## config.mk

```make
export PLATFORM = asap7
export DESIGN_NAME = imem_boot_ctrl
export DESIGN_NICKNAME = d
export VERILOG_FILES = /design/src/rtl/imem_boot_ctrl.sv
export SDC_FILE = /design/constraint.sdc
export NUM_CORES = 1
export LEC_CHECK = 0
export BUFFER_PORTS_ARGS = -buffer_cell BUFx4_ASAP7_75t_R
export CAP_MARGIN = 10
export CELL_PAD_IN_SITES_DETAIL_PLACEMENT = 1
export CELL_PAD_IN_SITES_GLOBAL_PLACEMENT = 2
export CORE_MARGIN = 2
export CORE_UTILIZATION = 36
export CORNER = WC
export DETAILED_ROUTE_END_ITERATION = 12
export PLACE_DENSITY_LB_ADDON = 0.1
export RECOVER_POWER = 25
export SLEW_MARGIN = 20
export SYNTH_ARGS = -nofsm -noshare
export SYNTH_HDL_FRONTEND = slang
export SYNTH_SLANG_ARGS = --single-unit
```

## constraint.sdc

```tcl
# times in ps, capacitances in fF
create_clock -name clk_i -period 650 [get_ports clk_i]
set_input_delay 97.5 -clock clk_i [delete_from_list [all_inputs] [get_ports clk_i]]
set_output_delay 97.5 -clock clk_i [all_outputs]
set_load 0.5 [all_outputs]
```

## src/rtl/imem_boot_ctrl.sv

```systemverilog
// imem_boot_ctrl
//   Boot sequencer for the risc_v core. It streams a program from an external
//   loader into instruction memory over a valid/ready handshake while holding
//   the core in reset. After the last word it waits RST_HOLD cycles and then
//   releases the core. A new load may be started from RUN, which puts the
//   core back into reset.
//
// Ports
//   clk_i            system clock, rising edge
//   rst_i            synchronous active-high reset
//   load_start_i     pulse: start a program load at word 0
//   load_valid_i     load_data_i / load_last_i valid this cycle
//   load_data_i      instruction word
//   load_last_i      final word of the program
//   load_ready_o     controller accepts a beat this cycle (high in LOAD)
//   imem_wr_en_o     imem write strobe, one cycle per accepted beat
//   imem_wr_addr_o   imem word address
//   imem_data_in_o   imem write data
//   core_rst_o       core reset, active-high
//   boot_done_o      high while the core runs a loaded program
//   word_count_o     words written in the current/last load (saturates at DEPTH)
//   err_overflow_o   sticky: imem filled before load_last was seen
//
// state | meaning
// ------+----------------------------------------------------------
// IDLE  | after reset; core held in reset, waiting for load_start
// LOAD  | accepting beats and writing them to imem
// HOLD  | last word written; core reset held for RST_HOLD cycles
// RUN   | core released; load_start begins a reload

module imem_boot_ctrl #(
    parameter int ADDR_W   = 8,
    parameter int RST_HOLD = 4
) (
    input  logic              clk_i,
    input  logic              rst_i,
    input  logic              load_start_i,
    input  logic              load_valid_i,
    input  logic [31:0]       load_data_i,
    input  logic              load_last_i,
    output logic              load_ready_o,
    output logic              imem_wr_en_o,
    output logic [ADDR_W-1:0] imem_wr_addr_o,
    output logic [31:0]       imem_data_in_o,
    output logic              core_rst_o,
    output logic              boot_done_o,
    output logic [ADDR_W:0]   word_count_o,
    output logic              err_overflow_o
);

    localparam int                HOLD_W    = $clog2(RST_HOLD + 1);
    localparam logic [HOLD_W-1:0] HOLD_INIT = HOLD_W'(RST_HOLD);
    localparam logic [ADDR_W:0]   WC_MAX    = {1'b1, {ADDR_W{1'b0}}};

    typedef enum logic [1:0] {
        S_IDLE = 2'd0,
        S_LOAD = 2'd1,
        S_HOLD = 2'd2,
        S_RUN  = 2'd3
    } state_t;

    state_t              state_q, state_d;
    logic [ADDR_W-1:0]   addr_q;
    logic [ADDR_W:0]     word_count_q;
    logic                err_overflow_q;
    logic [HOLD_W-1:0]   hold_cnt_q;
    logic                wr_en_q;
    logic [ADDR_W-1:0]   wr_addr_q;
    logic [31:0]         wr_data_q;

    logic accept;
    logic at_top;
    logic start_load;
    logic enter_hold;

    assign accept     = load_valid_i & (state_q == S_LOAD);
    assign at_top     = (addr_q == {ADDR_W{1'b1}});
    // load_start only matters where a load may begin; LOAD and HOLD ignore it
    assign start_load = load_start_i & ((state_q == S_IDLE) | (state_q == S_RUN));
    // a full imem ends the load just like load_last, so addr never wraps
    assign enter_hold = accept & (load_last_i | at_top);

    // state register
    always_ff @(posedge clk_i) begin
        if (rst_i) begin
            state_q <= S_IDLE;
        end else begin
            state_q <= state_d;
        end
    end

    // next-state logic
    always_comb begin
        state_d = state_q;
        case (state_q)
            S_IDLE:  if (start_load) state_d = S_LOAD;
            S_LOAD:  if (enter_hold) state_d = S_HOLD;
            S_HOLD:  if (hold_cnt_q == HOLD_W'(1)) state_d = S_RUN;
            S_RUN:   if (start_load) state_d = S_LOAD;
            default: state_d = S_IDLE;
        endcase
    end

    // Moore outputs
    always_comb begin
        load_ready_o = (state_q == S_LOAD);
        core_rst_o   = (state_q != S_RUN);
        boot_done_o  = (state_q == S_RUN);
    end

    // datapath: address/count bookkeeping, hold timer, registered imem port
    always_ff @(posedge clk_i) begin
        if (rst_i) begin
            addr_q         <= '0;
            word_count_q   <= '0;
            err_overflow_q <= 1'b0;
            hold_cnt_q     <= '0;
            wr_en_q        <= 1'b0;
            wr_addr_q      <= '0;
            wr_data_q      <= '0;
        end else begin
            wr_en_q <= accept;
            if (start_load) begin
                addr_q         <= '0;
                word_count_q   <= '0;
                err_overflow_q <= 1'b0;
            end
            if (accept) begin
                wr_addr_q <= addr_q;
                wr_data_q <= load_data_i;
                if (!at_top) begin
                    addr_q <= addr_q + ADDR_W'(1);
                end
                if (word_count_q != WC_MAX) begin
                    word_count_q <= word_count_q + (ADDR_W+1)'(1);
                end
                if (at_top && !load_last_i) begin
                    err_overflow_q <= 1'b1;
                end
            end
            // timer counts the HOLD cycles; the exit is taken when it reads 1
            if (enter_hold) begin
                hold_cnt_q <= HOLD_INIT;
            end else if (state_q == S_HOLD) begin
                hold_cnt_q <= hold_cnt_q - HOLD_W'(1);
            end
        end
    end

    assign imem_wr_en_o   = wr_en_q;
    assign imem_wr_addr_o = wr_addr_q;
    assign imem_data_in_o = wr_data_q;
    assign word_count_o   = word_count_q;
    assign err_overflow_o = err_overflow_q;

endmodule
```

==> results of run 1 <==
## final cells by class
type	count	area, µm²
repair buffers	96	9.84
inverters	62	2.73
multi-input cells	170	18.3
flip-flops and latches	64	18.7
fillers	787	65.8
clock inverters	1	0.0729
clock buffers	15	1.85
well taps	80	2.33
## synth_stat cells, drive strengths merged
cell    instances  share of area
AO32            2         0.0052
OA211          42           0.11
AOI221          4          0.018
AND5            2         0.0052
OR4             8          0.019
AOI211          2         0.0078
AO221           6          0.019
OAI22           1         0.0032
OAI21           1         0.0026
BUF            69           0.12
XNOR2           2         0.0071
NOR2            7          0.014
AO21            2         0.0042
AOI21          12          0.031
AND4            3         0.0068
NAND2          11          0.021
INV            62          0.060
NAND3           1         0.0036
AND3            5         0.0097
OA21            2         0.0045
OR2            33          0.064
OR3            15          0.029
DFFHQN         64           0.42
AND2            6          0.012
XOR2            1         0.0036
OR5             2         0.0055
## routing by layer
layer,track usage,share of wire,vias to the layer above
M4,0.0234,0.086,56
M1,-,-,1241
M6,0,0,0
M2,0.130,0.45,1617
M3,0.0857,0.41,148
M7,0,0,-
M5,0.0253,0.052,0
## per-stage QoR
| step | total power [W] | setup slack [ps] | instance area [µm²] | hold slack (ps) |
|---|---|---|---|---|
| after floorplan | 0.000132 | 212 | 44.9 | 73.8 |
| after global placement | 0.000142 | 152 | 51.5 | 77.1 |
| after detailed placement | 0.000143 | 203 | 51.8 | 77.0 |
| after CTS | 0.000215 | 197 | 53.8 | 42.1 |
| after global routing | 0.000220 | 175 | 53.8 | 40.7 |
| final | 0.000212 | 197 | 53.8 | 45.5 |
## flip-flops by register name, indices dropped and copies added, names as in the netlist
signal,count
addr_q,8
imem_wr_en_o,1
hold_cnt_q,3
err_overflow_o,1
word_count_o,9
state_q,2
imem_wr_addr_o,8
imem_data_in_o,32
## cell families after synthesis
| family | after synthesis | share of synthesized area |
|---|---|---|
| buffers and inverters | 131 | 0.177 |
| and+or+nand+nor | 93 | 0.191 |
| AOI/OAI and AO/OA | 74 | 0.206 |
| DFF | 64 | 0.416 |
| xor gates and xnor gates | 3 | 0.0107 |
## worst min-delay path, stage by stage
cell and delay (ps):
BUFx4 28, OR4x2 23, OAI21x1 10
## worst max path at each step
stage               start            endpoint  slack, ps
5_1_grt        state_q[1]   imem_data_in_o[3]        175
3_3_place_gp   state_q[1]  imem_data_in_o[10]        152
6_report       state_q[1]   imem_data_in_o[6]        197
2_1_floorplan   addr_q[3]       hold_cnt_q[0]        212
3_5_place_dp   state_q[1]  imem_data_in_o[10]        203
4_1_cts        state_q[0]        load_ready_o        197
## power groups by stage
stage	Clock, W	Sequential [W]	Combinational, W
after floorplan	0	0.000106	0.0000267
after global placement	0	0.000106	0.0000357
after detailed placement	0	0.000107	0.0000362
after CTS	0.0000758	0.000103	0.0000364
after global routing	0.0000785	0.000103	0.0000379
final	0.0000739	0.000103	0.0000356
==> reports/results.ini, run 1 <==
[critical_path]
worst_path_max_delay_cell = DFFHQNx1
crit_path_end_kind = flop
r2r_slack_ps = 197
path_delay_family = buffers and inverters
worstPathCellList = INVx1, OR3x1, BUFx4f, BUFx3, BUFx6f, OR2x2, OA211x2
max_stage_delay_ps = 117
r2r-start = state_q[1]
crit_cells = 7
ff2ff_path_depth = 7
arrival_ps = 539
timing.rr.end = imem_data_in_o[6]
path_max_fanout = 23
crit_buf_inv = 4
crit_path_start_kind = flop
cp.required_ps = 735
crit_type = flop to flop

[finish]
diodes = 0
syn_to_final_growth_pct = 19.8
final_cell_mix = BUFx4 (99), DFFHQNx1 (64), INVx1 (61), OA211x2 (42), OR2x2 (33)
drive_gt1_frac = 0.502
final_core_util = 0.450
nets = 440
stdcell_count = 488
final_common_cell = BUFx4

[synth]
synthesis.nets = 402
yosys.cell_types.count = 31
ys_ff_latch = 64
synth_warnings = 1
netlist_area_um2 = 44.9
ys_seq_area_frac = 0.416
postSynthAreaPerCell_um2 = 0.123
syn_inst = 365

[worst_hold_path]
min_from = load_last_i
whs_path_depth = 3
hold_path_class = primary input to flop
holdPathEnd = err_overflow_o

[floorplanning]
io_pins = 91
dieHeight_um = 15.2
fp-row-count = 40
die_w_um = 15.2
die-area_um2 = 230
start_util = 0.375
core_um2 = 120

[placement]
hpwl_um = 730
placed_cells = 472
portBuffers = 90
gp_congestion = 0.525

[power_and_ir_drop]
power_frac_comb = 0.167
ir_drop_uv = 2230
clkPwrFrac = 0.348
power_frac_seq = 0.485
switching_share = 0.231
power.switching_w = 0.0000490
p_int_w = 0.000163
powerDensity_nw_per_um2 = 3950
leakage_nw = 780

[timing]
tightestPinTransition_ps = 214
slew_headroom = 0.332
skew_ps = 5.29
min_period_ps = 453
tns_ps = 0
setup_viol = 0
final_hold_viol_count = 0
rsz0062_at_grt = no
fmax_mhz = 2210
slew_viol_final = 0
post-route-period-util = 0.697

[grt]
track_usage = 0.0533
grt_pass1_wl_um = 1560
grt_max_degree = 48
overflow = 0
grt_pass1_vias = 2839

[clock_network]
cts_max_level = 3
cts_tree = done
cts_inserted_buffers = 9
cts.path.max_buffers = 2
clock_sinks = 64
postCtsSetupRepairBufs = 0
root_buffer = BUFx4
clock_latency_ps = 91
cts_resized = 0
cts.clk_slew.worst_paths_ps = 30
ctsHoldBuffers = 0

[route]
drt_drc_violations_left = 0
wl_m2_um = 459
drt_iter0_drc = 72
via_per_inst = 6.27
wl_m4_um = 87
first_pass_iters = 3
postRouteAntennaNets = 0
wirelength_um = 1020
route.m3.wl_um = 414
drt-wirelength-per-cell_um = 2.08
vias = 3062

[outcome]
run_status = completed

[run]
cap_violations = 0

Note: power is estimated with default switching activity, not from simulation.
==> inputs of run 2 (changes only) <==
--- a/config.mk
+++ b/config.mk
@@ -10,7 +10,7 @@
 export CELL_PAD_IN_SITES_DETAIL_PLACEMENT = 1
 export CELL_PAD_IN_SITES_GLOBAL_PLACEMENT = 2
 export CORE_MARGIN = 2
-export CORE_UTILIZATION = 36
+export CORE_UTILIZATION = 30
 export CORNER = WC
 export DETAILED_ROUTE_END_ITERATION = 12
 export PLACE_DENSITY_LB_ADDON = 0.1
==> constraint.sdc (replaced) <==
# times in ps, capacitances in fF
create_clock -name clk_i -period 410 [get_ports clk_i]
set_input_delay 61.5 -clock clk_i [delete_from_list [all_inputs] [get_ports clk_i]]
set_output_delay 61.5 -clock clk_i [all_outputs]
set_load 0.5 [all_outputs]
==> run 2 against run 1 <==
  * Wire length increased by 5.6%
  * Design area rose by 2.4%
  * Non-clock buffer count up 15
  * Sequential power is 57% higher
  * First-iteration DRC count grew 17%
  * Sequential share of layout area is 0.80 points lower
  * Hold slack got worse by 37 ps
  * Setup slack lost 180 ps
  * Power rose by 57%
  * Cell count up 4.7%
  * Die area is 15% higher
  * Count of clock-buffer cells in the layout is the same
==> reports/results.ini, run 2 (synthesis gave the netlist of run 1 again) <==
[critical_path]
crit_path_start_kind = flop
path_delay_family = flip-flops
worst_path_max_delay_cell = DFFHQNx1
crit_path_end_kind = output port
arrival_ps = 329  ; -210 ps
worstPathCellList = BUFx2, OR2x2, INVx1, BUFx4
cp.required_ps = 349  ; -387 ps
path_max_fanout = 5  ; -78%
crit_buf_inv = 3  ; -1
crit_type = flop to output port
max_stage_delay_ps = 104  ; -13 ps

[grt]
grt.busiest_layer = M2
grt_use_m4 = 0.0216  ; -0.00180
grt_pass1_wl_um = 1680  ; +7.4%
grt_pass1_vias = 3011  ; +6.1%
grt_max_degree = 37  ; -23%
gr-usage-m2 = 0.121  ; -0.00897
overflow = 0  ; unchanged
track_usage = 0.0508  ; -0.00253
use_m3 = 0.0848  ; -0.000933

[route]
via_per_inst = 6.07  ; -3.2%
drt_iter0_drc = 84  ; +17%
postRouteAntennaNets = 0  ; unchanged
first_pass_iters = 2  ; -1
wirelength_um = 1070  ; +5.6%
vias = 3103  ; +1.3%
drt_drc_violations_left = 0  ; unchanged
drt-wirelength-per-cell_um = 2.10  ; +0.86%

[finish]
syn_to_final_growth_pct = 22.7
fillers = 914  ; +16%
drive_gt1_frac = 0.520  ; +0.0176
final_core_util = 0.381  ; -0.0684
nets = 455  ; +3.4%
final_cell_mix = BUFx4 (99), DFFHQNx1 (64), INVx1 (61), OA211x2 (42), OR2x2 (33)
diodes = 0  ; unchanged
final_common_cell = BUFx4
largest_reg_flops = 32  ; unchanged

[timing]
slew_headroom = 0.609  ; +0.277
final_hold_viol_count = 0  ; unchanged
tightestPinTransition_ps = 125  ; -88.7 ps
hold_ws_ps = 8.83  ; -36.7 ps
skew_ps = 5.28  ; -0.0164 ps
min_period_ps = 390
post-route-period-util = 0.952
slew_viol_final = 0  ; unchanged
setup_viol = 0  ; unchanged
fin_ws_ps = 19.7  ; -177 ps
rsz0062_at_grt = no
fmax_mhz = 2560
tns_ps = 0  ; unchanged

[placement]
gp_congestion = 0.531  ; +1.1%
preCtsSetupSlack_ps = 42.2  ; -161 ps
portBuffers = 90  ; unchanged
hpwl_um = 793  ; +8.5%

[clock_network]
clock_latency_ps = 90  ; about the same
cts_inserted_buffers = 9  ; unchanged
cts_max_level = 3  ; unchanged
postCtsSetupRepairBufs = 0  ; unchanged
cts.clk_slew.worst_paths_ps = 32  ; +2 ps
root_buffer = BUFx4
clock_sinks = 64  ; unchanged
cts.path.max_buffers = 2  ; unchanged
cts_tree = done

[floorplanning]
start_util = 0.311  ; -0.0644
dieHeight_um = 16.2  ; +7.0%
fp-row-count = 44  ; +10%
core_um2 = 144  ; +21%
io_pins = 91  ; unchanged
die-area_um2 = 263  ; +15%
die_w_um = 16.2  ; +7.0%

[power_and_ir_drop]
powerDensity_nw_per_um2 = 6050  ; +53%
leakage_nw = 799  ; +2.5%
p_total_w = 0.000333  ; +57%
ir_drop_uv = 1390  ; -38%

[run]
cap_violations = 0  ; unchanged

[worst_hold_path]
hold_path_class = primary input to flop

[outcome]
run_status = completed

## run 2: cell types whose count changed in the layout (fill, tap and decap cells not counted), sizes merged
cell and delta:
BUF +15
## run 2: per-layer routing
layer / up-vias / wire length (µm)
M1: 1271 / -
M2: 1641 / 493
M3: 132 / 445
M4: 59 / 77
M5: 0 / 56
M6: 0 / 0
M7: - / 0
## run 2: what timing repair did
action,in CTS,in global routing
endpoints found under the setup margin,0,0
resized for setup,0,0
hold endpoints to repair,1,0
hold buffers,1,0
## run 2: stage by stage
stage               instance area (µm²)  cells
finish                             55.0    511
global route                       55.0    511
CTS                                55.0    511
detailed placement                 53.1    494
global placement                   53.1    494
floorplan                          44.9    365
## run 2: path summary, 6_finish.rpt
path	startpoint	to	slack, ps	depth (start not counted)
setup / recovery	state_q[1]	boot_done_o	20	4
hold / removal	load_last_i	err_overflow_o	9	3
setup reg to reg	addr_q[4]	state_q[0]	35	4
hold reg to reg	err_overflow_o	err_overflow_o	77	1
## run 2: layout make-up
| type | instances | area (µm²) | area share |
|---|---|---|---|
| clock buffers | 15 | 1.75 | 0.0318 |
| clock inverters | 1 | 0.0729 | 0.00132 |
| inverters | 62 | 2.73 | 0.0495 |
| multi-input cells | 170 | 18.3 | 0.332 |
| flip-flops and latches | 64 | 18.7 | 0.339 |
| well taps | 88 | 2.57 | 0.0466 |
| repair buffers | 111 | 11.0 | 0.200 |
## run 2: worst reg2reg max path, stage delays in order, from the launching register on
cell and delay [ps]:
DFFHQNx1 85, OR5x1 83, OR4x2 86, AO21x2 58, OA211x2 58
## run 2: power breakdown
group	leakage [nW]	internal, W	switching, W	total, W
combinational	600	0.0000343	0.0000235	0.0000584
sequential	167	0.000159	0.00000363	0.000162
clock	31.5	0.0000610	0.0000513	0.000112
==> inputs of run 3 (changes only) <==
--- a/config.mk
+++ b/config.mk
@@ -15,6 +15,7 @@
 export DETAILED_ROUTE_END_ITERATION = 12
 export PLACE_DENSITY_LB_ADDON = 0.1
 export RECOVER_POWER = 25
+export REMOVE_ABC_BUFFERS = 1
 export SLEW_MARGIN = 20
 export SYNTH_ARGS = -nofsm -noshare
 export SYNTH_HDL_FRONTEND = slang
==> run 3 against run 2 <==
  * Cell count up 0.98%
  * Power increased by 1.2%
  * Design area up 0.90%
  * Global-route usage fell by 0.12 points
  * Core utilization increased by 0.34 points
  * Critical path depth unchanged
  * Clock skew about the same
  * Wire length unchanged
  * Hold slack improved by 1.7 ps
  * First-iteration DRC count down 7.1%
  * Die area stayed put
  * Setup slack worse by 2.3 ps
==> reports/results.ini, run 3 (synthesis gave the netlist of run 1 again) <==
[grt]
grt_pass1_vias = 3017  ; +0.20%
track_usage = 0.0496  ; -0.00119
overflow = 0  ; unchanged
grt_pass1_wl_um = 1640  ; -1.9%
grt_max_degree = 23  ; -38%

[route]
vias = 3179  ; +2.4%
wirelength_um = 1070  ; unchanged
first_pass_iters = 3  ; +1
via_per_inst = 6.16  ; +1.5%
drt-wirelength-per-cell_um = 2.08  ; -0.97%
drt_drc_violations_left = 0  ; unchanged
drt_iter0_drc = 78  ; -7.1%
postRouteAntennaNets = 0  ; unchanged

[floorplanning]
io_pins = 91  ; unchanged
die-area_um2 = 263  ; unchanged
fp-row-count = 44  ; unchanged
dieHeight_um = 16.2  ; unchanged
die_w_um = 16.2  ; unchanged
core_um2 = 144  ; unchanged
start_util = 0.311  ; unchanged

[clock_network]
ctsHoldBuffers = 0  ; -1
clock_latency_ps = 90  ; about the same
cts_inserted_buffers = 9  ; unchanged
cts_resized = 0  ; unchanged
cts_max_level = 3  ; unchanged
root_buffer = BUFx4
cts_tree = done
cts.clk_slew.worst_paths_ps = 32  ; about the same
cts.path.max_buffers = 2  ; unchanged
clock_sinks = 64  ; unchanged

[run]
cap_violations = 0  ; unchanged

[timing]
min_period_ps = 393  ; +2.27 ps
slew_headroom = 0.659  ; +0.0499
slew_viol_final = 0  ; unchanged
rsz0062_at_grt = no
fin_ws_ps = 17.5  ; -2.27 ps
tightestPinTransition_ps = 109  ; -16.0 ps
fmax_mhz = 2550  ; -0.58%
final_hold_viol_count = 0  ; unchanged
setup_viol = 0  ; unchanged
skew_ps = 5.27  ; -0.00433 ps
post-route-period-util = 0.957  ; +0.00554

[placement]
portBuffers = 90  ; unchanged
post_dp_cell_area_um2 = 53.4  ; +0.44%
placed_cells = 497  ; +0.61%
preCtsSetupSlack_ps = 34.8  ; -7.35 ps
hpwl_um = 792  ; about the same
gp_congestion = 0.524  ; -1.2%

[finish]
syn_to_final_growth_pct = 23.8
final_cell_mix = BUFx4 (99), DFFHQNx1 (64), INVx1 (61), OA211x2 (42), OR2x2 (33)
drive_gt1_frac = 0.526  ; +0.00561
final_common_cell = BUFx4
stdcell_count = 516  ; +0.98%
fillers = 916  ; +0.22%
nets = 461  ; +1.3%
diodes = 0  ; unchanged
final_cell_area_um2 = 55.5  ; +0.90%
largest_reg_flops = 32  ; unchanged

[critical_path]
max_stage_delay_ps = 98  ; -6 ps
worst_path_max_delay_cell = DFFHQNx1
crit_type = flop to output port
crit_path_end_kind = output port
crit_path_start_kind = flop
cp.required_ps = 349  ; about the same
r2r_slack_ps = 27  ; -8 ps
path_max_fanout = 5  ; unchanged
ff2ff_path_depth = 7  ; +3
arrival_ps = 331  ; +2 ps
worstPathCellList = BUFx2, OR2x2, INVx1, BUFx4

[power_and_ir_drop]
leakage_nw = 810  ; +1.4%
p_total_w = 0.000337  ; +1.2%
powerDensity_nw_per_um2 = 6070  ; +0.34%
ir_drop_uv = 1690  ; +22%

[worst_hold_path]
whs_path_depth = 3  ; unchanged
hold_path_class = primary input to flop

[outcome]
run_status = completed

==> run 3: cell count changes in the layout (fill, tap and decap cells not counted) <==
cell and change:
BUFx10 -3, BUFx2 +2, BUFx24 +1, BUFx3 +2, BUFx4f +3
==> run 3: layout make-up <==
cell class / count / area, µm² / area share
Clock buffer: 14 / 1.78 / 0.0320
Clock inverter: 1 / 0.0729 / 0.00131
Inverter: 62 / 2.73 / 0.0491
Multi-Input combinational cell: 170 / 18.3 / 0.329
Sequential cell: 64 / 18.7 / 0.336
Tap cell: 88 / 2.57 / 0.0462
Timing Repair Buffer: 117 / 11.4 / 0.206
==> run 3: where the power goes <==
| group | switching, W | leakage, nW | internal (W) |
|---|---|---|---|
| sequential | 0.00000337 | 167 | 0.000159 |
| clock | 0.0000519 | 32.4 | 0.0000629 |
| combinational | 0.0000244 | 610 | 0.0000354 |
| total | 0.0000796 | 810 | 0.000257 |
==> run 3: metrics by stage <==
stage          TNS, ps  hold WS [ps]  utilization
2_1_floorplan    -6137          52.8            -
3_3_place_gp         0          77.3        0.370
3_5_place_dp         0          76.3        0.370
4_1_cts              0          6.84        0.383
5_1_grt              0          4.95        0.385
6_report             0          10.6        0.385
==> run 3: final timing paths <==
path                        from                 to
setup / recovery      state_q[0]        boot_done_o
hold / removal       load_last_i     err_overflow_o
setup reg to reg      state_q[0]  imem_wr_addr_o[3]
hold reg to reg   err_overflow_o     err_overflow_o
==> run 3: what timing repair did <==
action	in CTS	in global routing
setup buffers	0	4
hold endpoints to repair	0	0
setup endpoints to repair	0	2
==> run 3: worst max-delay path: cells and delay by family, from the launching register on <==
kind | cells | cell delay (ps)
buffers and inverters | 3 | 99
DFF | 1 | 98
and+or+nand+nor | 1 | 43
==> run 3: per-layer routing <==
layer  up-vias  track usage  routed length, µm
M1        1282            -                  -
M6           0            0                  0
M2        1671        0.119                499
M7           -            0                  0
M4          61       0.0192                 76
M5           0       0.0242                 59
M3         165       0.0825                436
